## src/rtl/mul_sequencer_pkg.sv

```systemverilog
// Shared definitions for the shift-add multiply sequencer.
// - op_e    : command encodings carried on the op port (11 is reserved and behaves as MUL)
// - state_e : sequencer FSM states, also exported on the debug state output
// - is_long_op() : true for the 64-bit result commands that need two register writes
package mul_sequencer_pkg;

    typedef enum logic [1:0] {
        OP_MUL   = 2'b00,
        OP_UMULL = 2'b01,
        OP_SMULL = 2'b10,
        OP_RSVD  = 2'b11
    } op_e;

    typedef enum logic [2:0] {
        S_IDLE  = 3'd0,
        S_CALC  = 3'd1,
        S_FIN   = 3'd2,
        S_WB_LO = 3'd3,
        S_WB_HI = 3'd4
    } state_e;

    function automatic logic is_long_op(input logic [1:0] op);
        return (op == OP_UMULL) || (op == OP_SMULL);
    endfunction

endpackage

```

## src/rtl/mul_sequencer_if.sv

```systemverilog
// Command / write-port bundle between the main FSM (master) and the
// multiply sequencer (slave).
//   start, op, a, b          : command from the main FSM; start is only looked at
//                              while the sequencer is idle, there is no ready
//                              signal -- the master must hold off while busy=1
//   busy                     : sequencer is working (every state except IDLE)
//   wr_en, wr_hi, wr_data    : register-file write request (RdLo when wr_hi=0,
//                              RdHi when wr_hi=1); the write is unconditional,
//                              the register file has no back-pressure
//   done                     : one-cycle pulse on the last write of a command
//   dbg_state                : current FSM state, for observation only
interface mul_sequencer_if
    import mul_sequencer_pkg::*;
#(
    parameter int WIDTH = 32
);
    logic             start;
    logic [1:0]       op;
    logic [WIDTH-1:0] a;
    logic [WIDTH-1:0] b;
    logic             busy;
    logic             done;
    logic             wr_en;
    logic             wr_hi;
    logic [WIDTH-1:0] wr_data;
    state_e           dbg_state;

    modport master (
        output start, op, a, b,
        input  busy, done, wr_en, wr_hi, wr_data, dbg_state
    );

    modport slave (
        input  start, op, a, b,
        output busy, done, wr_en, wr_hi, wr_data, dbg_state
    );
endinterface

```

## src/rtl/mul_shift_add_core.sv

```systemverilog
// Radix-2 shift-add datapath.
//   clk, reset : clock and synchronous active-high reset
//   load       : capture multiplicand/multiplier magnitudes, clear accumulator
//   step       : one iteration (conditional add into upper half, shift right)
//   negate     : replace the 2W-bit product with its two's complement
//   mcand_in   : multiplicand (already made non-negative by the sequencer)
//   mplier_in  : multiplier   (already made non-negative by the sequencer)
//   product    : 2W-bit result, valid after WIDTH steps (and optional negate)
module mul_shift_add_core #(
    parameter int WIDTH = 32
) (
    input  logic               clk,
    input  logic               reset,
    input  logic               load,
    input  logic               step,
    input  logic               negate,
    input  logic [WIDTH-1:0]   mcand_in,
    input  logic [WIDTH-1:0]   mplier_in,
    output logic [2*WIDTH-1:0] product
);
    // One spare top bit holds the carry out of the upper-half add; it is
    // shifted down on the same step, so it is always zero between steps.
    logic [2*WIDTH:0] acc;
    logic [WIDTH-1:0] mcand;
    logic [WIDTH-1:0] mplier;
    logic [WIDTH:0]   upper_sum;

    always_comb begin
        upper_sum = acc[2*WIDTH:WIDTH] + (mplier[0] ? {1'b0, mcand} : '0);
    end

    always_ff @(posedge clk) begin
        if (reset) begin
            acc    <= '0;
            mcand  <= '0;
            mplier <= '0;
        end else if (load) begin
            acc    <= '0;
            mcand  <= mcand_in;
            mplier <= mplier_in;
        end else if (step) begin
            acc    <= {1'b0, upper_sum, acc[WIDTH-1:1]};
            mplier <= mplier >> 1;
        end else if (negate) begin
            // -0 is 0 in two's complement, so a zero magnitude stays zero.
            acc    <= {1'b0, -acc[2*WIDTH-1:0]};
        end
    end

    assign product = acc[2*WIDTH-1:0];
endmodule

```

## src/rtl/mul_sequencer.sv

```systemverilog
// Multicycle sequencer for MUL / UMULL / SMULL on an iterative shift-add core.
//   clk, reset : clock and synchronous active-high reset
//   bus        : mul_sequencer_if slave (start/op/a/b in; busy, done,
//                wr_en, wr_hi, wr_data, dbg_state out)
// Flow: IDLE -> CALC (WIDTH cycles) -> FIN (sign fix) -> WB_LO -> [WB_HI] -> IDLE.
// SMULL is done on magnitudes; the sign is re-applied in FIN.
module mul_sequencer
    import mul_sequencer_pkg::*;
#(
    parameter int WIDTH = 32,
    parameter int CNTW  = 6
) (
    input  logic            clk,
    input  logic            reset,
    mul_sequencer_if.slave  bus
);
    state_e             state;
    state_e             state_nxt;
    logic [CNTW-1:0]    cnt;
    logic [1:0]         op_q;
    logic               neg_q;
    logic               is_smull;
    logic [WIDTH-1:0]   a_mag;
    logic [WIDTH-1:0]   b_mag;
    logic               load;
    logic               step;
    logic               negate;
    logic               last_iter;
    logic [2*WIDTH-1:0] product;

    // Operand conditioning for the accepted command. The most negative value
    // maps onto itself, which read as unsigned is exactly its magnitude.
    assign is_smull = (bus.op == OP_SMULL);
    assign a_mag    = (is_smull && bus.a[WIDTH-1]) ? -bus.a : bus.a;
    assign b_mag    = (is_smull && bus.b[WIDTH-1]) ? -bus.b : bus.b;

    assign last_iter = (cnt == CNTW'(WIDTH - 1));

    // State register
    always_ff @(posedge clk) begin
        if (reset) begin
            state <= S_IDLE;
        end else begin
            state <= state_nxt;
        end
    end

    // Next-state logic
    always_comb begin
        state_nxt = state;
        case (state)
            S_IDLE:  if (bus.start) state_nxt = S_CALC;
            S_CALC:  if (last_iter) state_nxt = S_FIN;
            S_FIN:   state_nxt = S_WB_LO;
            S_WB_LO: state_nxt = is_long_op(op_q) ? S_WB_HI : S_IDLE;
            S_WB_HI: state_nxt = S_IDLE;
            default: state_nxt = S_IDLE;
        endcase
    end

    // Output / control decode: write port depends only on registered state
    // and product; start only feeds the load strobe into registers.
    always_comb begin
        load        = 1'b0;
        step        = 1'b0;
        negate      = 1'b0;
        bus.busy    = (state != S_IDLE);
        bus.done    = 1'b0;
        bus.wr_en   = 1'b0;
        bus.wr_hi   = 1'b0;
        bus.wr_data = '0;
        case (state)
            S_IDLE:  load = bus.start;
            S_CALC:  step = 1'b1;
            S_FIN:   negate = neg_q;
            S_WB_LO: begin
                bus.wr_en   = 1'b1;
                bus.wr_data = product[WIDTH-1:0];
                bus.done    = !is_long_op(op_q);
            end
            S_WB_HI: begin
                bus.wr_en   = 1'b1;
                bus.wr_hi   = 1'b1;
                bus.wr_data = product[2*WIDTH-1:WIDTH];
                bus.done    = 1'b1;
            end
            default: ;
        endcase
    end

    // Command latch and iteration counter
    always_ff @(posedge clk) begin
        if (reset) begin
            cnt   <= '0;
            op_q  <= OP_MUL;
            neg_q <= 1'b0;
        end else if (load) begin
            cnt   <= '0;
            op_q  <= bus.op;
            neg_q <= is_smull && (bus.a[WIDTH-1] ^ bus.b[WIDTH-1]);
        end else if (step) begin
            cnt   <= cnt + 1'b1;
        end
    end

    assign bus.dbg_state = state;

    mul_shift_add_core #(
        .WIDTH (WIDTH)
    ) u_core (
        .clk       (clk),
        .reset     (reset),
        .load      (load),
        .step      (step),
        .negate    (negate),
        .mcand_in  (a_mag),
        .mplier_in (b_mag),
        .product   (product)
    );
endmodule

```

## src/flat_wrapper.sv

```systemverilog
// flat-port wrapper written by rule: the top's interface ports become plain ports
module mul_sequencer_flat import mul_sequencer_pkg::*;
#(
    parameter int WIDTH = 32,
    parameter int CNTW  = 6
)
  (clk, reset, bus_start, bus_op, bus_a, bus_b, bus_busy, bus_done, bus_wr_en, bus_wr_hi, bus_wr_data, bus_dbg_state);
  mul_sequencer_if #(.WIDTH(WIDTH)) bus_i ();
  input  logic clk;
  input  logic reset;
  input wire logic [$bits(bus_i.start)-1:0] bus_start;
  input wire logic [$bits(bus_i.op)-1:0] bus_op;
  input wire logic [$bits(bus_i.a)-1:0] bus_a;
  input wire logic [$bits(bus_i.b)-1:0] bus_b;
  output wire logic [$bits(bus_i.busy)-1:0] bus_busy;
  output wire logic [$bits(bus_i.done)-1:0] bus_done;
  output wire logic [$bits(bus_i.wr_en)-1:0] bus_wr_en;
  output wire logic [$bits(bus_i.wr_hi)-1:0] bus_wr_hi;
  output wire logic [$bits(bus_i.wr_data)-1:0] bus_wr_data;
  output wire logic [$bits(bus_i.dbg_state)-1:0] bus_dbg_state;
  assign bus_i.start = bus_start;
  assign bus_i.op = bus_op;
  assign bus_i.a = bus_a;
  assign bus_i.b = bus_b;
  assign bus_busy = bus_i.busy;
  assign bus_done = bus_i.done;
  assign bus_wr_en = bus_i.wr_en;
  assign bus_wr_hi = bus_i.wr_hi;
  assign bus_wr_data = bus_i.wr_data;
  assign bus_dbg_state = bus_i.dbg_state;
  mul_sequencer #(.WIDTH(WIDTH), .CNTW(CNTW)) u_core (.clk(clk), .reset(reset), .bus(bus_i));
endmodule
```

## config.mk

```make
export PLATFORM = asap7
export DESIGN_NAME = mul_sequencer_flat
export DESIGN_NICKNAME = d
export VERILOG_FILES = /design/src/rtl/mul_sequencer_pkg.sv /design/src/rtl/mul_sequencer_if.sv /design/src/rtl/mul_shift_add_core.sv /design/src/rtl/mul_sequencer.sv /design/src/flat_wrapper.sv
export SDC_FILE = /design/constraint.sdc
export NUM_CORES = 1
export LEC_CHECK = 0
export BUFFER_PORTS_ARGS = -buffer_cell BUFx2_ASAP7_75t_R
export CORE_MARGIN = 1
export CORE_UTILIZATION = 56
export CORNER = TC
export DETAILED_ROUTE_END_ITERATION = 16
export PLACE_DENSITY = 0.85
export SETUP_SLACK_MARGIN = 15.0
export SLEW_MARGIN = 0
export SYNTH_ARGS = -nofsm -noshare
export SYNTH_HDL_FRONTEND = slang
export SYNTH_HIERARCHICAL = 1
export SYNTH_MINIMUM_KEEP_SIZE = 0
export SYNTH_SLANG_ARGS = --single-unit
export TNS_END_PERCENT = 1
```

## constraint.sdc

```tcl
# times in ps, capacitances in fF
create_clock -name clk -period 520 [get_ports clk]
set_input_delay 26 -clock clk [delete_from_list [all_inputs] [get_ports clk]]
set_output_delay 26 -clock clk [all_outputs]
set_load 5 [all_outputs]
```

## asap7_excerpts/config.mk

```make
# Some lines of asap7/config.mk
# A value set with ?= is a default, which the design's own settings replace.
export DONT_USE_CELLS          = *x1p*_ASAP7* *xp*_ASAP7*
export DONT_USE_CELLS          += SDF* ICG*
export PLACE_DENSITY ?= 0.60
export MIN_ROUTING_LAYER       ?= M2
export MIN_CLK_ROUTING_LAYER   ?= M4
export MAX_ROUTING_LAYER       ?= M7
```

## asap7_excerpts/tech.lef

```lef
# Some lines of asap7/lef/asap7_tech_1x_201209.lef
LAYER M1
  TYPE ROUTING ;
  DIRECTION VERTICAL ;
  PITCH 0.036 ;
  WIDTH 0.018 ;
END M1
LAYER M2
  TYPE ROUTING ;
  DIRECTION HORIZONTAL ;
  WIDTH 0.018 ;
  PITCH 0.045 0.036 ;
END M2
LAYER M3
  TYPE ROUTING ;
  DIRECTION VERTICAL ;
  PITCH 0.036 ;
  WIDTH 0.018 ;
END M3
LAYER M4
  TYPE ROUTING ;
  DIRECTION HORIZONTAL ;
  PITCH 0.048 ;
  WIDTH 0.024 ;
END M4
LAYER M5
  TYPE ROUTING ;
  DIRECTION VERTICAL ;
  PITCH 0.048 ;
  WIDTH 0.024 ;
END M5
LAYER M6
  TYPE ROUTING ;
  DIRECTION HORIZONTAL ;
  PITCH 0.064 ;
  WIDTH 0.032 ;
END M6
LAYER M7
  TYPE ROUTING ;
  DIRECTION VERTICAL ;
  PITCH 0.064 ;
  WIDTH 0.032 ;
  TYPE ROUTING ;
  DIRECTION VERTICAL ;
END M7
# Some lines of asap7/lef/asap7sc7p5t_28_R_1x_220121a.lef
SITE asap7sc7p5t
  CLASS CORE ;
  SIZE 0.054 BY 0.270 ;
END asap7sc7p5t
```

## asap7_excerpts/setRC.tcl

```tcl
# Some lines of asap7/setRC.tcl
# Resistance in kohm and capacitance in fF, per um of wire. Final timing uses extracted values instead.
set_layer_rc -layer M2 -resistance 4.62311E-02 -capacitance 1.84542E-01
set_layer_rc -layer M3 -resistance 3.63251E-02 -capacitance 1.53955E-01
set_layer_rc -layer M4 -resistance 2.03083E-02 -capacitance 1.89434E-01
set_layer_rc -layer M5 -resistance 1.93005E-02 -capacitance 1.71593E-01
set_layer_rc -layer M6 -resistance 1.18619E-02 -capacitance 1.76146E-01
set_layer_rc -layer M7 -resistance 1.25311E-02 -capacitance 1.47030E-01
set_wire_rc -signal -resistance 3.23151E-02 -capacitance 1.73323E-01
set_wire_rc -clock -resistance 5.13971E-02 -capacitance 1.44549E-01
```

## asap7_excerpts/cells.lib

```liberty
/* Excerpt of the cell library that the flow read, with its values unchanged. Cells: for some kinds
   of gate, the type with the most instances after synthesis of the first run. It also covers part
   of the worst setup path after synthesis of the first run. Delay tables are given for some arcs of
   that path, cut to the rows and columns near its slews and loads. Where several tables fit an
   arc's edges, the slowest sets its delay; tables that set no delay on this path are left out. All
   files have the units and conditions of the first. Other cells, attributes and tables are omitted.
   */
/* asap7/lib/NLDM/asap7sc7p5t_AO_RVT_TT_nldm_211120.lib.gz */
library (asap7sc7p5t_AO_RVT_TT_nldm_211120) {
  delay_model : table_lookup;
  capacitive_load_unit (1,ff);
  leakage_power_unit : "1pW";
  time_unit : "1ps";
  voltage_unit : "1V";
  nom_temperature : 25;
  nom_voltage : 0.7;
  operating_conditions (PVT_0P7V_25C) {
    process : 1;
    temperature : 25;
    voltage : 0.7;
  }
  lu_table_template (delay_template_7x7_x1) {
    variable_1 : input_net_transition;
    variable_2 : total_output_net_capacitance;
  }
  cell (AO21x1_ASAP7_75t_R) {
    area : 0.08748;
    leakage_power () {
      value : 121.333;
    }
    pin (Y) {
      direction : output;
      function : "(A1 * A2) + (B)";
    }
    pin (A1) {
      direction : input;
      capacitance : 0.556025;
      rise_capacitance : 0.556025;
      fall_capacitance : 0.547479;
    }
    pin (A2) {
      direction : input;
      capacitance : 0.57002;
      rise_capacitance : 0.57002;
      fall_capacitance : 0.56961;
    }
    pin (B) {
      direction : input;
      capacitance : 0.570737;
      rise_capacitance : 0.56451;
      fall_capacitance : 0.570737;
    }
  }
  cell (AO221x1_ASAP7_75t_R) {
    area : 0.1458;
    pin (Y) {
      direction : output;
      function : "(A1 * A2) + (B1 * B2) + (C)";
      timing () {
        related_pin : "B2";
        timing_sense : positive_unate;
        timing_type : combinational;
        when : "(A1 * !A2 * B1 * !C)";
        cell_rise (delay_template_7x7_x1) {
          index_1 ("5, 10, 20");
          index_2 ("0.72, 1.44, 2.88, 5.76");
          values ( \
            "22.9492, 26.6994, 33.1593, 44.9635", \
            "24.0313, 27.7765, 34.2354, 46.0479", \
            "26.2454, 29.9758, 36.4479, 48.2634" \
          );
        }
      }
    }
    pin (A1) {
      direction : input;
      capacitance : 0.47191;
      rise_capacitance : 0.464921;
      fall_capacitance : 0.47191;
    }
    pin (A2) {
      direction : input;
      capacitance : 0.437606;
      rise_capacitance : 0.435392;
      fall_capacitance : 0.437606;
    }
    pin (B1) {
      direction : input;
      capacitance : 0.517836;
      rise_capacitance : 0.517645;
      fall_capacitance : 0.517836;
    }
    pin (B2) {
      direction : input;
      capacitance : 0.484954;
      rise_capacitance : 0.484954;
      fall_capacitance : 0.479405;
    }
    pin (C) {
      direction : input;
      capacitance : 0.481658;
      rise_capacitance : 0.475252;
      fall_capacitance : 0.481658;
    }
  }
}
/* asap7/lib/NLDM/asap7sc7p5t_INVBUF_RVT_TT_nldm_220122.lib.gz */
library (asap7sc7p5t_INVBUF_RVT_TT_nldm_211120) {
  lu_table_template (delay_template_7x7_x1) {
    variable_1 : input_net_transition;
    variable_2 : total_output_net_capacitance;
  }
  cell (BUFx2_ASAP7_75t_R) {
    area : 0.0729;
    pin (Y) {
      direction : output;
      function : "A";
      timing () {
        related_pin : "A";
        timing_sense : positive_unate;
        timing_type : combinational;
        cell_fall (delay_template_7x7_x1) {
          index_1 ("20, 40, 80");
          index_2 ("2.88, 5.76, 11.52");
          values ( \
            "26.8191, 32.0155, 41.7962", \
            "33.4216, 38.7057, 48.4234", \
            "42.5447, 48.1008, 57.9234" \
          );
        }
      }
    }
    pin (A) {
      direction : input;
      capacitance : 0.534279;
      rise_capacitance : 0.534279;
      fall_capacitance : 0.53423;
    }
  }
}
/* asap7/lib/NLDM/asap7sc7p5t_OA_RVT_TT_nldm_211120.lib.gz */
library (asap7sc7p5t_OA_RVT_TT_nldm_211120) {
  lu_table_template (delay_template_7x7_x1) {
    variable_1 : input_net_transition;
    variable_2 : total_output_net_capacitance;
  }
  cell (OA211x2_ASAP7_75t_R) {
    area : 0.11664;
    pin (Y) {
      direction : output;
      function : "(A1 * B * C) + (A2 * B * C)";
      timing () {
        related_pin : "A2";
        timing_sense : positive_unate;
        timing_type : combinational;
        cell_rise (delay_template_7x7_x1) {
          index_1 ("20, 40, 80");
          index_2 ("1.44, 2.88");
          values ( \
            "29.9906, 34.1595", \
            "35.6082, 39.7212", \
            "43.3734, 47.622" \
          );
        }
      }
    }
    pin (A1) {
      direction : input;
      capacitance : 0.488092;
      rise_capacitance : 0.483123;
      fall_capacitance : 0.488092;
    }
    pin (A2) {
      direction : input;
      capacitance : 0.516908;
      rise_capacitance : 0.516651;
      fall_capacitance : 0.516908;
    }
    pin (B) {
      direction : input;
      capacitance : 0.393812;
      rise_capacitance : 0.393812;
      fall_capacitance : 0.387549;
    }
    pin (C) {
      direction : input;
      capacitance : 0.404454;
      rise_capacitance : 0.404454;
      fall_capacitance : 0.395856;
    }
  }
}
/* asap7/lib/NLDM/asap7sc7p5t_SEQ_RVT_TT_nldm_220123.lib */
library (asap7sc7p5t_SEQ_RVT_TT_nldm_220123) {
  lu_table_template (delay_template_7x7) {
    variable_1 : input_net_transition;
    variable_2 : total_output_net_capacitance;
  }
  cell (DFFHQNx1_ASAP7_75t_R) {
    area : 0.2916;
    leakage_power () {
      value : 229.737;
    }
    pin (QN) {
      direction : output;
      function : "IQN";
      timing () {
        related_pin : "CLK";
        timing_sense : non_unate;
        timing_type : rising_edge;
        cell_fall (delay_template_7x7) {
          index_1 ("5, 10");
          index_2 ("1.44, 2.88");
          values ( \
            "50.6291, 58.9449", \
            "52.3665, 60.6831" \
          );
        }
      }
    }
    pin (CLK) {
      direction : input;
      capacitance : 0.474736;
      rise_capacitance : 0.474467;
      fall_capacitance : 0.474736;
    }
    pin (D) {
      direction : input;
      capacitance : 0.558822;
      rise_capacitance : 0.558822;
      fall_capacitance : 0.555706;
    }
    ff (IQN,IQNN) {
      clocked_on : "CLK";
      next_state : "!D";
    }
  }
}
/* asap7/lib/NLDM/asap7sc7p5t_SIMPLE_RVT_TT_nldm_211120.lib.gz */
library (asap7sc7p5t_SIMPLE_RVT_TT_nldm_211120) {
  lu_table_template (delay_template_7x7_x1) {
    variable_1 : input_net_transition;
    variable_2 : total_output_net_capacitance;
  }
  cell (NAND2x1_ASAP7_75t_R) {
    area : 0.08748;
    leakage_power () {
      value : 91.2355;
    }
    pin (Y) {
      direction : output;
      function : "(!A) + (!B)";
    }
    pin (A) {
      direction : input;
      capacitance : 0.990183;
      rise_capacitance : 0.990183;
      fall_capacitance : 0.953971;
    }
    pin (B) {
      direction : input;
      capacitance : 0.990331;
      rise_capacitance : 0.988843;
      fall_capacitance : 0.990331;
    }
  }
  cell (OR2x2_ASAP7_75t_R) {
    area : 0.08748;
    pin (Y) {
      direction : output;
      function : "(A) + (B)";
      timing () {
        related_pin : "A";
        timing_sense : positive_unate;
        timing_type : combinational;
        cell_fall (delay_template_7x7_x1) {
          index_1 ("10, 20, 40");
          index_2 ("1.44, 2.88, 5.76");
          values ( \
            "24.6665, 28.09, 33.7801", \
            "27.2694, 30.695, 36.3814", \
            "31.9169, 35.3714, 41.1203" \
          );
        }
      }
    }
    pin (A) {
      direction : input;
      capacitance : 0.506717;
      rise_capacitance : 0.495458;
      fall_capacitance : 0.506717;
    }
    pin (B) {
      direction : input;
      capacitance : 0.520764;
      rise_capacitance : 0.520764;
      fall_capacitance : 0.519559;
    }
  }
  cell (XNOR2x2_ASAP7_75t_R) {
    area : 0.16038;
    leakage_power () {
      value : 236.537;
    }
    pin (Y) {
      direction : output;
      function : "(A * B) + (!A * !B)";
    }
    pin (A) {
      direction : input;
      capacitance : 0.972655;
      rise_capacitance : 0.968393;
      fall_capacitance : 0.972655;
    }
    pin (B) {
      direction : input;
      capacitance : 0.940348;
      rise_capacitance : 0.940348;
      fall_capacitance : 0.83577;
    }
  }
}
```

; After elaboration in Yosys (flattened, before gate mapping)
; Cells that the tools add are included.
; Widths: inputs -> output; s select.
[totals]
register_bits = 140
in_bits = 69
wordCells = 53
[classes]
addsub = 5
n_eq_ne = 10
n_mux = 18
bitwise = 1
n_reduce_logical = 12
[op_table]
columns = cell, n
row1 = $mux 32, 5
row2 = $mux 64, 2
row3 = $neg 32->32, 2
row4 = $neg 64->64, 1
row5 = $pmux 32 s2, 1
row6 = $add 32x33->33, 1
row7 = $pmux 3 s4, 1
row8 = $mux 3, 3
row9 = $add 6x1->6 const B, 1
row10 = $eq 3x2->1 const B, 2
row11 = $eq 6x5->1 const B, 1
row12 = $mux 1, 5
row13 = $eq 2x2->1 const B, 2
row14 = $reduce_bool 2->1, 2
row15 = $reduce_or 2->1, 2
row16 = $eq 3x1->1 const B, 1
row17 = $eq 3x3->1 const B, 1
row18 = $logic_and 1x1->1, 3
row19 = $logic_not 3->1, 1
row20 = $reduce_bool 3->1, 1
row21 = $eq 2x1->1 const B, 1
row22 = $ne 2x1->1 const B, 1
row23 = $ne 2x2->1 const B, 1
row24 = $pmux 1 s2, 1
row25 = other kinds (4), 4

; Longest topological paths before layout
; Gate-level depths: netlist of the first run.
[depth]
ltp_word = 4
ltp_mapped = 16
depth_no_buf = 10

; By module
; The synthesis of the first run kept the hierarchy.
[modules_own_cells]
columns = mod, instances, cells_each, area_per_inst_um2, seq_area_each_um2
row1 = mul_shift_add_core, 1, 1322, 157.712, 37.325
row2 = mul_sequencer, 1, 324, 37.208, 3.499

; Worst setup path before layout of the first run
; OpenSTA, ideal clock, no wires.
[synth_path]
path_type = flip-flop to flip-flop
start = register u_core.u_core.mplier[0]
end = register u_core.u_core.acc[63]
setup_time_ps = 21.2
arrival_ps = 547.0
t_required_ps = 498.8
setup_slack_ps = -48.2
stages_incl_launch_ff = 17
synth_period_minus_slack_ps = 568.2
path_cell_list = DFFHQNx1 BUFx6f BUFx4f BUFx3 BUFx3 BUFx2 BUFx2 OR2x2 FAx1 OA211x2 OR3x1 AO211x2 AO221x1 AOI21x1 OR5x1 AO32x1 AOI21x1
[synth_between]
elab_chain_cells = 3
[synth_rtl]
columns = element, line
row1 = from (decl), mul_shift_add_core.sv:25  ; logic [WIDTH-1:0] mplier;
row2 = from (signal assigned), mul_shift_add_core.sv:40  ; mplier <= mplier_in;
row3 = from (signal assigned), mul_shift_add_core.sv:43  ; mplier <= mplier >> 1;
row4 = $mux 32, mul_shift_add_core.sv:29  ; upper_sum = acc[2*WIDTH:WIDTH] + (mplier[0] ? {1'b0, mcand} : '0);
row5 = $add 32x33->33, mul_shift_add_core.sv:29
row6 = $mux 64, mul_shift_add_core.sv:41  ; end else if (step) begin
row7 = to (signal assigned), mul_shift_add_core.sv:42  ; acc <= {1'b0, upper_sum, acc[WIDTH-1:1]};
row8 = to (signal assigned), mul_shift_add_core.sv:46  ; acc <= {1'b0, -acc[2*WIDTH-1:0]};
row9 = to (decl), mul_shift_add_core.sv:23  ; logic [2*WIDTH:0] acc;
; No other way between the ends.
; A chain may end at the register's enable or synchronous reset.

; Worst setup path in the final report of the first run
[layout_path]
start = register u_core.u_core.mplier[0]
end = register u_core.u_core.acc[60]
; The elaborated chain is that of the path after synthesis.

; Use of the excerpt's cells after synthesis of the first run
[synth_cells_by_type]
columns = lib_cell, n, area_um2
row1 = DFFHQNx1, 140, 40.824
row2 = NAND2x1, 140, 12.247
row3 = XNOR2x2, 135, 21.651
row4 = AO21x1, 120, 10.498
row5 = BUFx2, 111, 8.092
row6 = OA211x2, 103, 12.014
row7 = OR2x2, 53, 4.636
row8 = AO221x1, 9, 1.312
row9 = other types (40), 835, 83.645
row10 = all cells, 1646, 194.920

; Cell delays on the worst setup path before layout of the first run
; OpenSTA, ideal clock, no wires.
[synth_launch]
path_type = flip-flop to flip-flop
launch_clock_arrival_ps = 0.0
[synth_path_arcs]
columns = lib_cell, pins, edge_in_out, in_slew_ps, load_fF, arc_delay_ps
row1 = DFFHQNx1, CLK -> QN, rise -> fall, 0.0, 1.83, 51.2
row2 = BUFx6f, A -> Y, fall -> fall, 27.7, 8.95, 27.9
row3 = BUFx4f, A -> Y, fall -> fall, 15.3, 7.11, 25.4
row4 = BUFx3, A -> Y, fall -> fall, 16.6, 9.53, 31.0
row5 = BUFx3, A -> Y, fall -> fall, 25.7, 8.04, 32.4
row6 = BUFx2, A -> Y, fall -> fall, 22.7, 7.53, 35.9
row7 = BUFx2, A -> Y, fall -> fall, 29.5, 8.53, 39.9
row8 = OR2x2, A -> Y, fall -> fall, 32.9, 1.49, 30.4
row9 = FAx1, CI -> CON, fall -> rise, 11.9, 2.43, 34.3
row10 = OA211x2, A2 -> Y, rise -> rise, 65.1, 0.59, 38.0
row11 = OR3x1, A -> Y, rise -> rise, 12.0, 2.39, 22.4
row12 = AO211x2, A1 -> Y, rise -> rise, 24.0, 1.46, 32.9
row13 = AO221x1, B2 -> Y, rise -> rise, 13.4, 2.66, 34.0
row14 = AOI21x1, A1 -> Y, rise -> fall, 29.6, 2.03, 19.1
row15 = OR5x1, D -> Y, fall -> fall, 22.4, 0.46, 46.6
row16 = AO32x1, A3 -> Y, fall -> fall, 14.2, 1.11, 34.3
row17 = AOI21x1, A1 -> Y, fall -> rise, 14.6, 0.56, 11.3
[synth_path_end]
arrival_ps = 547.0
t_required_ps = 498.8
setup_slack_ps = -48.2

==> reports/qor.txt, run 1 <==
Hold WC Path Type: in2reg
core footprint: 342.0 um^2
final hold vios: 0
vias in the first global route: 13640
dpl hpwl: 3239 um
worst slew pin tran: 289.3 ps
area of the mapped netlist: 194.9 um^2
FF/Latch Area: 40.85 um^2
Relative slew margins: 9.580%
YS warnings: 34
first-pass GRT wire length: 6760 um
die area: 426.7 um^2
root buf cell: BUFx4
Detailed Route WL: 4356 um
worst setup path class: reg2reg
Vias: 15270
drt pass-1 iters: 4
# Post-CTS Setup Buffers: 0
total CTS buffers: 17
critical path startpoint category: flip-flop
row count: 68
nets@finish: 1750
Worst Path Required: 586 ps
Mapped Cells: 1646
M3 Routed Length: 2141 um
worst path arrival time: 534 ps
Syn Nets: 1716
WL per Instance: 2.383 um
Remaining DRCs: 0
FMAX: 2137 MHz
largest net degree at the start of global routing: 126
Critical Path End Type: flip-flop
M2 WL: 1536 um
Max FO, Critical Path: 80
Power per Cell Area: 4875 nW/um^2
fillcell total: 1648
Die Width: 20.66 um
Placement Cell Area: 196.6 um^2
GR Overflow Total: 0
status: finished, final reports clean
Max-Cap Viols: 0
Leak Pwr: 198.3 nW
initial DRC count: 507
minimum clock period: 468.0 ps
ratio of cells with drive above 1 in the final layout: 46.04%
Sink Count: 140
global placement routability congestion: 0.6056
area of the multi-input gates: 136.8 um^2
Fin Setup TNS: 0 ps
Final Instance Area: 205.7 um^2
Initial Utilization: 56.99%
Post-DRT Antenna Nets: 0
I/O pin count: 108
Peak VDD IR: 3326 uV
antenna cells: 0
Max Buffers Root-to-Sink: 2
GR Util All Layers: 11.94%
CTS tree: done
top_reg_cell synth: DFFHQNx1
DR vias/cell: 8.352
Worst Skew: 6.915 ps
area grow syn2layout: 5.535%
IO buf count: 107
Chip Height: 20.66 um
clock slew at reported path FFs: 17 ps
R2R Setup Slk: 52 ps
Final period util: 90.00%
Slew Limit Fails: 0
Clk Latency, worst-skew pair: 87 ps
final setup fails: 0
Mean Syn Cell Area: 0.1184 um^2
flop and latch count out of synthesis: 140
sequential share of the synthesized area: 20.94%
unrepaired setup endpoints after global routing: no
# H-tree levels: 4
fraction of registers with async set/reset: 0%
post-synthesis cell type count: 48
routed length on M4: 570 um
[layout make-up]
class	count	share of cell area, %
Clock buffer	21	2.488
Clock inverter	10	0.7159
Inverter	123	2.672
Multi-Input combinational cell	1241	66.49
Sequential cell	140	19.86
Tap cell	136	1.928
Timing Repair Buffer	157	5.847
[critical path, cell delays in order, from the launching register on]
cell and delay (ps):
DFFHQNx3 79, BUFx10 40, OR5x1 67, AO33x2 44, OR3x1 35, OR4x1 48
AO21x1 24, OA211x2 37, XNOR2x1 23, AOI211x1 15
[registers in the layout (all words and copies together), names as in the netlist]
register / count
u_core/cnt: 6
u_core/bus.dbg_state: 3
u_core/neg_q: 1
u_core/u_core/acc: 64
u_core/op_q: 2
u_core/u_core/mplier: 32
u_core/u_core/mcand: 32
[per-stage QoR]
stage          util [%]  total power [mW]  instances  worst slack (ps)  hold WS, ps
2_1_floorplan         -            0.6086       1646             16.29        20.71
3_3_place_gp      57.49            0.6291       1763             87.27        47.61
3_5_place_dp      57.49            0.6320       1763             80.96        47.48
4_1_cts           59.95            0.9992       1819             76.99       0.1466
5_1_grt           60.14             1.023       1828             36.29      0.04889
6_report          60.14             1.003       1828             52.00        3.849
[logic make-up (layout without fill, tap and decap cells)]
| group | after synthesis | in the layout | synth area share (%) |
|---|---|---|---|
| XOR/XNOR | 188 | 188 | 15.51 |
| flip-flops | 140 | 140 | 20.94 |
| AO/OA/AOI/OAI | 432 | 432 | 24.44 |
| buffers and inverters | 265 | 311 | 8.894 |
| adder cells (fa/ha/maj) | 22 | 22 | 1.518 |
| AND/OR/NAND/NOR | 599 | 599 | 28.69 |
[worst paths after layout]
kind / start / end / cells after the start
worst max-delay path: u_core/u_core/mplier[0] / u_core/u_core/acc[60] / 9
worst min-delay path: bus_a[14] / u_core/u_core/mcand[14] / 3
worst max register to register: u_core/u_core/mplier[0] / u_core/u_core/acc[60] / 9
worst min register to register: u_core/cnt[2] / u_core/cnt[2] / 1
[power by group]
group	internal, mW	switching [mW]	total [mW]	leakage [nW]
logic	0.131	0.119	0.251	158
registers	0.345	0.0347	0.380	31.4
clock network	0.223	0.149	0.372	9.21
total	0.699	0.303	1.00	198
[cells in the final DEF (no fill, tap or decap), types with 12 or more instances in the layout]
cell / Yosys / final
AND2x2: 113 / 113
AND3x1: 57 / 56
AND4x1: 19 / 19
AND5x1: 14 / 14
AO21x1: 120 / 120
AO32x1: 40 / 40
AOI21x1: 23 / 23
BUFx10: 0 / 18
BUFx2: 111 / 141
BUFx3: 14 / 12
DFFHQNx1: 140 / 139
INVx1: 118 / 115
MAJx2: 21 / 21
NAND2x1: 140 / 140
NOR2x1: 57 / 57
OA211x2: 103 / 103
OA21x2: 83 / 83
OAI21x1: 24 / 24
OR2x2: 53 / 53
OR3x1: 65 / 65
OR4x1: 41 / 41
OR5x1: 23 / 23
XNOR2x2: 135 / 135
XOR2x2: 47 / 47
[routing by layer]
metal	share of wire, %	up-vias	track usage, %
M7	0.023	-	0
M6	0	2	0
M5	2.5	2	2.327
M4	13	103	3.231
M3	49	1219	24.44
M2	35	8128	27.78
M1	-	5813	-
[cells in the mapped netlist, types with 57 or more instances]
cell,number,area (um^2)
DFFHQNx1,140,40.82
NAND2x1,140,12.25
XNOR2x2,135,21.65
OA211x2,103,12.01
AND2x2,113,9.885
INVx1,118,5.161
AND3x1,57,4.986
BUFx2,111,8.092
NOR2x1,57,4.986
OA21x2,83,8.471
AO21x1,120,10.50
OR3x1,65,5.686
[timing repair]
item | 4_1_cts | 5_1_grt
endpoints found under the hold margin | 19 | 9
gates resized for setup | 0 | 0
hold buffers | 25 | 9
Note: power is estimated with default switching activity, not from simulation.
==> run 2, diff against run 1 <==
Settings changed: CORE_ASPECT_RATIO from default to 1.2, SKIP_CTS_REPAIR_TIMING from default to 1.
==> run 2 against run 1 <==
Clock skew fell by 1.3 ps; global-route usage rose by 0.13 points; flip-flop and latch count did not move; fmax fell by 0.47%; non-clock buffer count rose by 11; count of clock-buffer cells in the layout rose by 4; hold slack got worse by 0.25 ps; routed wire length fell by 0.46%; largest cell class unchanged; register-to-register slack got worse by 2 ps; critical path type unchanged; sequential share of layout area fell by 0.10 points; core utilization rose by 0.084 points.
==> reports/qor.txt, run 2 (synthesized netlist as in run 1, its figures left out) <==
initial DRC count: 533 (+5.1%)
first-pass GRT wire length: 6728 um (-0.47%)
DR vias/cell: 8.089 (-3.1%)
GR Overflow Total: 0 (unchanged)
dpl hpwl: 3258 um (+0.60%)
vias in the first global route: 13840 (+1.4%)
unrepaired setup endpoints after global routing: no
die area: 427.0 um^2 (about the same)
row count: 75 (+10%)
Max-Cap Viols: 0 (unchanged)
Flop pwr share: 37.4% (-0.4 points)
WHS: 3.603 ps (-0.2468 ps)
power consumption: 1.015 mW (+1.2%)
Fin Setup TNS: 0 ps (unchanged)
WL per Instance: 2.339 um (-1.9%)
status: finished, final reports clean
nets@finish: 1761 (+0.63%)
P_sw: 0.2971 mW (-2.1%)
Sink Count: 140 (unchanged)
Peak VDD IR: 2197 uV (-34%)
Initial Utilization: 56.77% (-0.22 points)
ratio of cells with drive above 1 in the final layout: 46.42% (+0.38 points)
worst path arrival time: 538 ps (+4 ps)
Worst Skew: 5.581 ps (-1.334 ps)
Vias: 15000 (-1.8%)
Chip Height: 22.44 um (+8.6%)
Leak Pwr: 199.7 nW (+0.71%)
root buf cell: BUFx4
Comb power frac: 24.7% (-0.3 points)
Biggest register: u_core/u_core/acc
CTS tree: done
GR Util All Layers: 12.06% (+0.13 points)
max reg flops: 64 (unchanged)
Clock power frac: 37.8% (+0.7 points)
Hold WC Path Type: in2reg
commonest non-fill, non-tap cells in the layout: 152 x BUFx2, 140 x NAND2x1, 139 x DFFHQNx1, 135 x XNOR2x2, 120 x AO21x1
pre-CTS WS: 73.42 ps (-7.539 ps)
Relative slew margins: 28.59% (+19 points)
Max Buffers Root-to-Sink: 2 (unchanged)
worst setup path class: reg2reg
minimum clock period: 470.2 ps (+2.219 ps)
Die Width: 19.03 um (-7.9%)
drt pass-1 iters: 7 (+3)
core footprint: 343.4 um^2 (+0.38%)
final setup margin: 49.78 ps (-2.218 ps)
placed cell count: 1778 (+0.85%)
Critical Path End Type: flip-flop
Slew Limit Fails: 0 (unchanged)
Max FO, Critical Path: 78 (-2.5%)
FMAX: 2127 MHz (-0.47%)
I/O pin count: 108 (unchanged)
clock slew at reported path FFs: 16 ps (about the same)
final std cells w/o fill: 1854 (+1.4%)
Power per Cell Area: 4906 nW/um^2 (+0.65%)
Remaining DRCs: 0 (unchanged)
global placement routability congestion: 0.6276 (+3.6%)
final hold vios: 0 (unchanged)
Post-DRT Antenna Nets: 0 (unchanged)
total CTS buffers: 17 (unchanged)
antenna cells: 0 (unchanged)
fillcell total: 1715 (+4.1%)
IO buf count: 107 (unchanged)
biggest regs: u_core/u_core/acc x64, u_core/u_core/mcand x32, u_core/u_core/mplier x32
Worst Path Required: 588 ps (+2 ps)
sw frac: 29.29% (-0.97 points)
critical path startpoint category: flip-flop
Clk Latency, worst-skew pair: 87 ps (about the same)
Final period util: 90.43% (+0.43 points)
# H-tree levels: 4 (unchanged)
area grow syn2layout: 6.089%
Detailed Route WL: 4336 um (-0.46%)
largest net degree at the start of global routing: 126 (unchanged)
Int Pwr: 0.7172 mW (+2.6%)
worst slew pin tran: 228.5 ps (-60.82 ps)
commonest non-fill, non-tap cell in the layout: BUFx2
final setup fails: 0 (unchanged)
[run 2: path summary, 6_finish.rpt]
check | start | endpoint | slack (ps) | cells after the start
max reg2reg | u_core/u_core/mplier[0] | u_core/u_core/acc[60] | 50 | 9
min reg2reg | u_core/cnt[2] | u_core/cnt[2] | 68 | 1
max | u_core/u_core/mplier[0] | u_core/u_core/acc[60] | 50 | 9
min | bus_b[4] | u_core/u_core/mplier[4] | 4 | 4
[run 2: power groups by stage]
stage	Clock (mW)	Sequential, mW	Combinational, mW
after floorplan	0	0.367	0.242
after global placement	0	0.389	0.240
after detailed placement	0	0.390	0.243
after CTS	0.384	0.380	0.243
after global routing	0.394	0.381	0.261
final	0.384	0.380	0.251
[run 2: cell type report]
type / count / area [um^2] / share of cell area (%)
Clock buffer: 25 / 5.715 / 2.764
Clock inverter: 7 / 0.6707 / 0.3243
Inverter: 123 / 5.497 / 2.658
Multi-Input combinational cell: 1241 / 136.8 / 66.14
Sequential cell: 140 / 40.85 / 19.76
Tap cell: 150 / 4.374 / 2.115
Timing Repair Buffer: 168 / 12.90 / 6.240
[run 2: per-layer routing]
metal / routed length, um / GRT usage [%] / vias to the layer above
M1: - / - / 5834
M2: 1339 / 22.59 / 8073
M3: 2490 / 29.14 / 945
M4: 336 / 2.270 / 145
M5: 170 / 3.696 / 0
M6: 0 / 0 / 0
M7: 0 / 0 / -
[run 2: metrics by stage]
step	cell area [um^2]	util [%]
floorplan	195.8	-
finish	206.8	60.23
detailed placement	197.2	57.43
global route	206.8	60.23
global placement	197.2	57.43
CTS	203.6	59.29
[run 2: critical path: stages, from the launching register on]
cell and delay (ps):
DFFHQNx3 86, BUFx10 45, OR5x1 63, AO33x2 44
OR3x1 36, OR4x1 49, AO21x1 25, OA211x2 37
XNOR2x1 22, AOI211x1 15
==> run 3, diff against run 2 <==
Settings changed: CORE_UTILIZATION 56 to 42, PLACE_DENSITY 0.85 to 0.68.
==> run 3 against run 2 <==
Sequential share of layout area shrank 0.061 points; first-iteration DRC count fell by 36%; hold slack worse by 2.2 ps; critical endpoint unchanged; worst setup slack improved by 12 ps; global-route usage is 2.2 points lower.
==> reports/qor.txt, run 3 (synthesized netlist as in run 1, its figures left out) <==
area grow syn2layout: 6.418%
commonest non-fill, non-tap cells in the layout: 140 x NAND2x1, 139 x DFFHQNx1, 135 x XNOR2x2, 120 x AO21x1, 118 x BUFx2
Final period util: 88.03% (-2.4 points)
M2 WL: 1552 um (+16%)
total CTS buffers: 17 (unchanged)
Vias: 14720 (-1.9%)
GR Overflow Total: 0 (unchanged)
Remaining DRCs: 0 (unchanged)
worst setup path class: reg2reg
worst slew pin tran: 229.9 ps (+1.383 ps)
Peak VDD IR: 2734 uV (+24%)
CTS tree: done
Max Buffers Root-to-Sink: 2 (unchanged)
row count: 87 (+16%)
Fin Setup TNS: 0 ps (unchanged)
Post-DRT Antenna Nets: 0 (unchanged)
commonest non-fill, non-tap cell in the layout: NAND2x1
Initial Utilization: 42.33% (-14 points)
nets@finish: 1732 (-1.6%)
worst path arrival time: 517 ps (-22 ps)
sw frac: 29.58% (+0.29 points)
Clk Latency, worst-skew pair: 82 ps (-6 ps)
Leak Pwr: 200.4 nW (+0.37%)
Worst Path Required: 579 ps (-9 ps)
DR vias/cell: 7.960 (-1.6%)
root buf cell: BUFx8
Clock power frac: 42.2% (+4.4 points)
FMAX: 2185 MHz (+2.7%)
Chip Height: 25.60 um (+14%)
Int Pwr: 0.7665 mW (+6.9%)
I/O pin count: 108 (unchanged)
WL per Instance: 2.480 um (+6.1%)
IO buf count: 107 (unchanged)
dpl hpwl: 3488 um (+7.0%)
Slew Limit Fails: 0 (unchanged)
final hold vios: 0 (unchanged)
Die Width: 21.67 um (+14%)
max reg flops: 64 (unchanged)
antenna cells: 0 (unchanged)
Comb power frac: 22.8% (-1.9 points)
largest net degree at the start of global routing: 126 (unchanged)
clock slew at reported path FFs: 13 ps (-3 ps)
Worst Skew: 7.904 ps (+2.323 ps)
M3 Routed Length: 2631 um (+5.7%)
Hold WC Path Type: in2reg
core footprint: 460.5 um^2 (+34%)
die area: 554.6 um^2 (+30%)
Relative slew margins: 28.15% (-0.43 points)
unrepaired setup endpoints after global routing: no
minimum clock period: 457.7 ps (-12.49 ps)
Max FO, Critical Path: 31 (-60%)
ratio of cells with drive above 1 in the final layout: 45.49% (-0.93 points)
vias in the first global route: 13730 (-0.80%)
Flop pwr share: 35.0% (-2.4 points)
worst hold stages: 4 (unchanged)
Placement Cell Area: 198.2 um^2 (+0.50%)
fin util: 45.05% (-15 points)
routed length on M4: 253 um (-25%)
critical path startpoint category: flip-flop
# H-tree levels: 4 (unchanged)
global placement routability congestion: 0.6065 (-3.4%)
status: finished, final reports clean
Detailed Route WL: 4586 um (+5.8%)
placed cell count: 1806 (+1.6%)
P_sw: 0.3220 mW (+8.4%)
Final Instance Area: 207.4 um^2 (+0.31%)
initial DRC count: 343 (-36%)
first-pass GRT wire length: 7010 um (+4.2%)
Critical Path End Type: flip-flop
drt pass-1 iters: 4 (-3)
Sink Count: 140 (unchanged)
final std cells w/o fill: 1849 (-0.27%)
biggest regs: u_core/u_core/acc x64, u_core/u_core/mcand x32, u_core/u_core/mplier x32
Power per Cell Area: 5248 nW/um^2 (+7.0%)
Biggest register: u_core/u_core/acc
Max-Cap Viols: 0 (unchanged)
GR Util All Layers: 9.828% (-2.2 points)
final setup fails: 0 (unchanged)
power consumption: 1.089 mW (+7.3%)
R2R depth: 9 (unchanged)
==> run 3: cell count changes in the layout (fill, tap and decap cells not counted), sizes merged <==
| cell | change |
|---|---|
| BUF | -33 |
| CKINVDC | +3 |
| INV | +1 |
==> run 3: path summary, 6_finish.rpt <==
| check | from | end | slack, ps |
|---|---|---|---|
| setup reg to reg | u_core/u_core/mplier[0] | u_core/u_core/acc[60] | 62 |
| setup / recovery | u_core/u_core/mplier[0] | u_core/u_core/acc[60] | 62 |
| hold reg to reg | u_core/cnt[2] | u_core/cnt[2] | 68 |
| hold / removal | reset | u_core/neg_q | 1 |
==> run 3: through the flow <==
stage          hold WS, ps  setup slack (ps)
6_report             1.448             62.26
5_1_grt             0.1878             49.95
4_1_cts             -41.34             67.20
3_5_place_dp         47.44             71.71
3_3_place_gp         47.22             78.59
2_1_floorplan        20.71             16.29
==> run 3: power by group through the flow <==
| stage | logic, mW | clock network, mW | registers (mW) |
|---|---|---|---|
| after detailed placement | 0.244 | 0 | 0.390 |
| after CTS | 0.245 | 0.463 | 0.382 |
| final | 0.248 | 0.459 | 0.381 |
| after global placement | 0.243 | 0 | 0.390 |
| after global routing | 0.258 | 0.474 | 0.383 |
| after floorplan | 0.242 | 0 | 0.367 |
==> run 3: cell type report <==
class | instances | area [um^2]
sequential | 140 | 40.85
fill | 2407 | 253.0
inverter | 123 | 5.497
multi-input combinational | 1241 | 136.8
timing repair buffer | 139 | 10.79
tap | 174 | 5.074
clock buffer | 21 | 6.736
clock inverter | 11 | 1.706
==> run 3: critical path, cell delays in order, from the launching register on <==
cell and delay [ps]:
DFFHQNx3 85, BUFx3 57, OR5x1 61, AO33x2 45
OR3x1 35, OR4x1 49, AO21x1 24, OA211x2 37
XNOR2x1 22, AOI211x1 15
==> run 3: metal layers <==
layer / up-vias / track usage (%) / share of wire (%)
M1: 5776 / - / -
M2: 8162 / 18.58 / 34
M3: 672 / 23.91 / 57
M4: 108 / 1.564 / 5.5
M5: 0 / 2.848 / 3.2
M6: 0 / 0 / 0
M7: - / 0 / 0
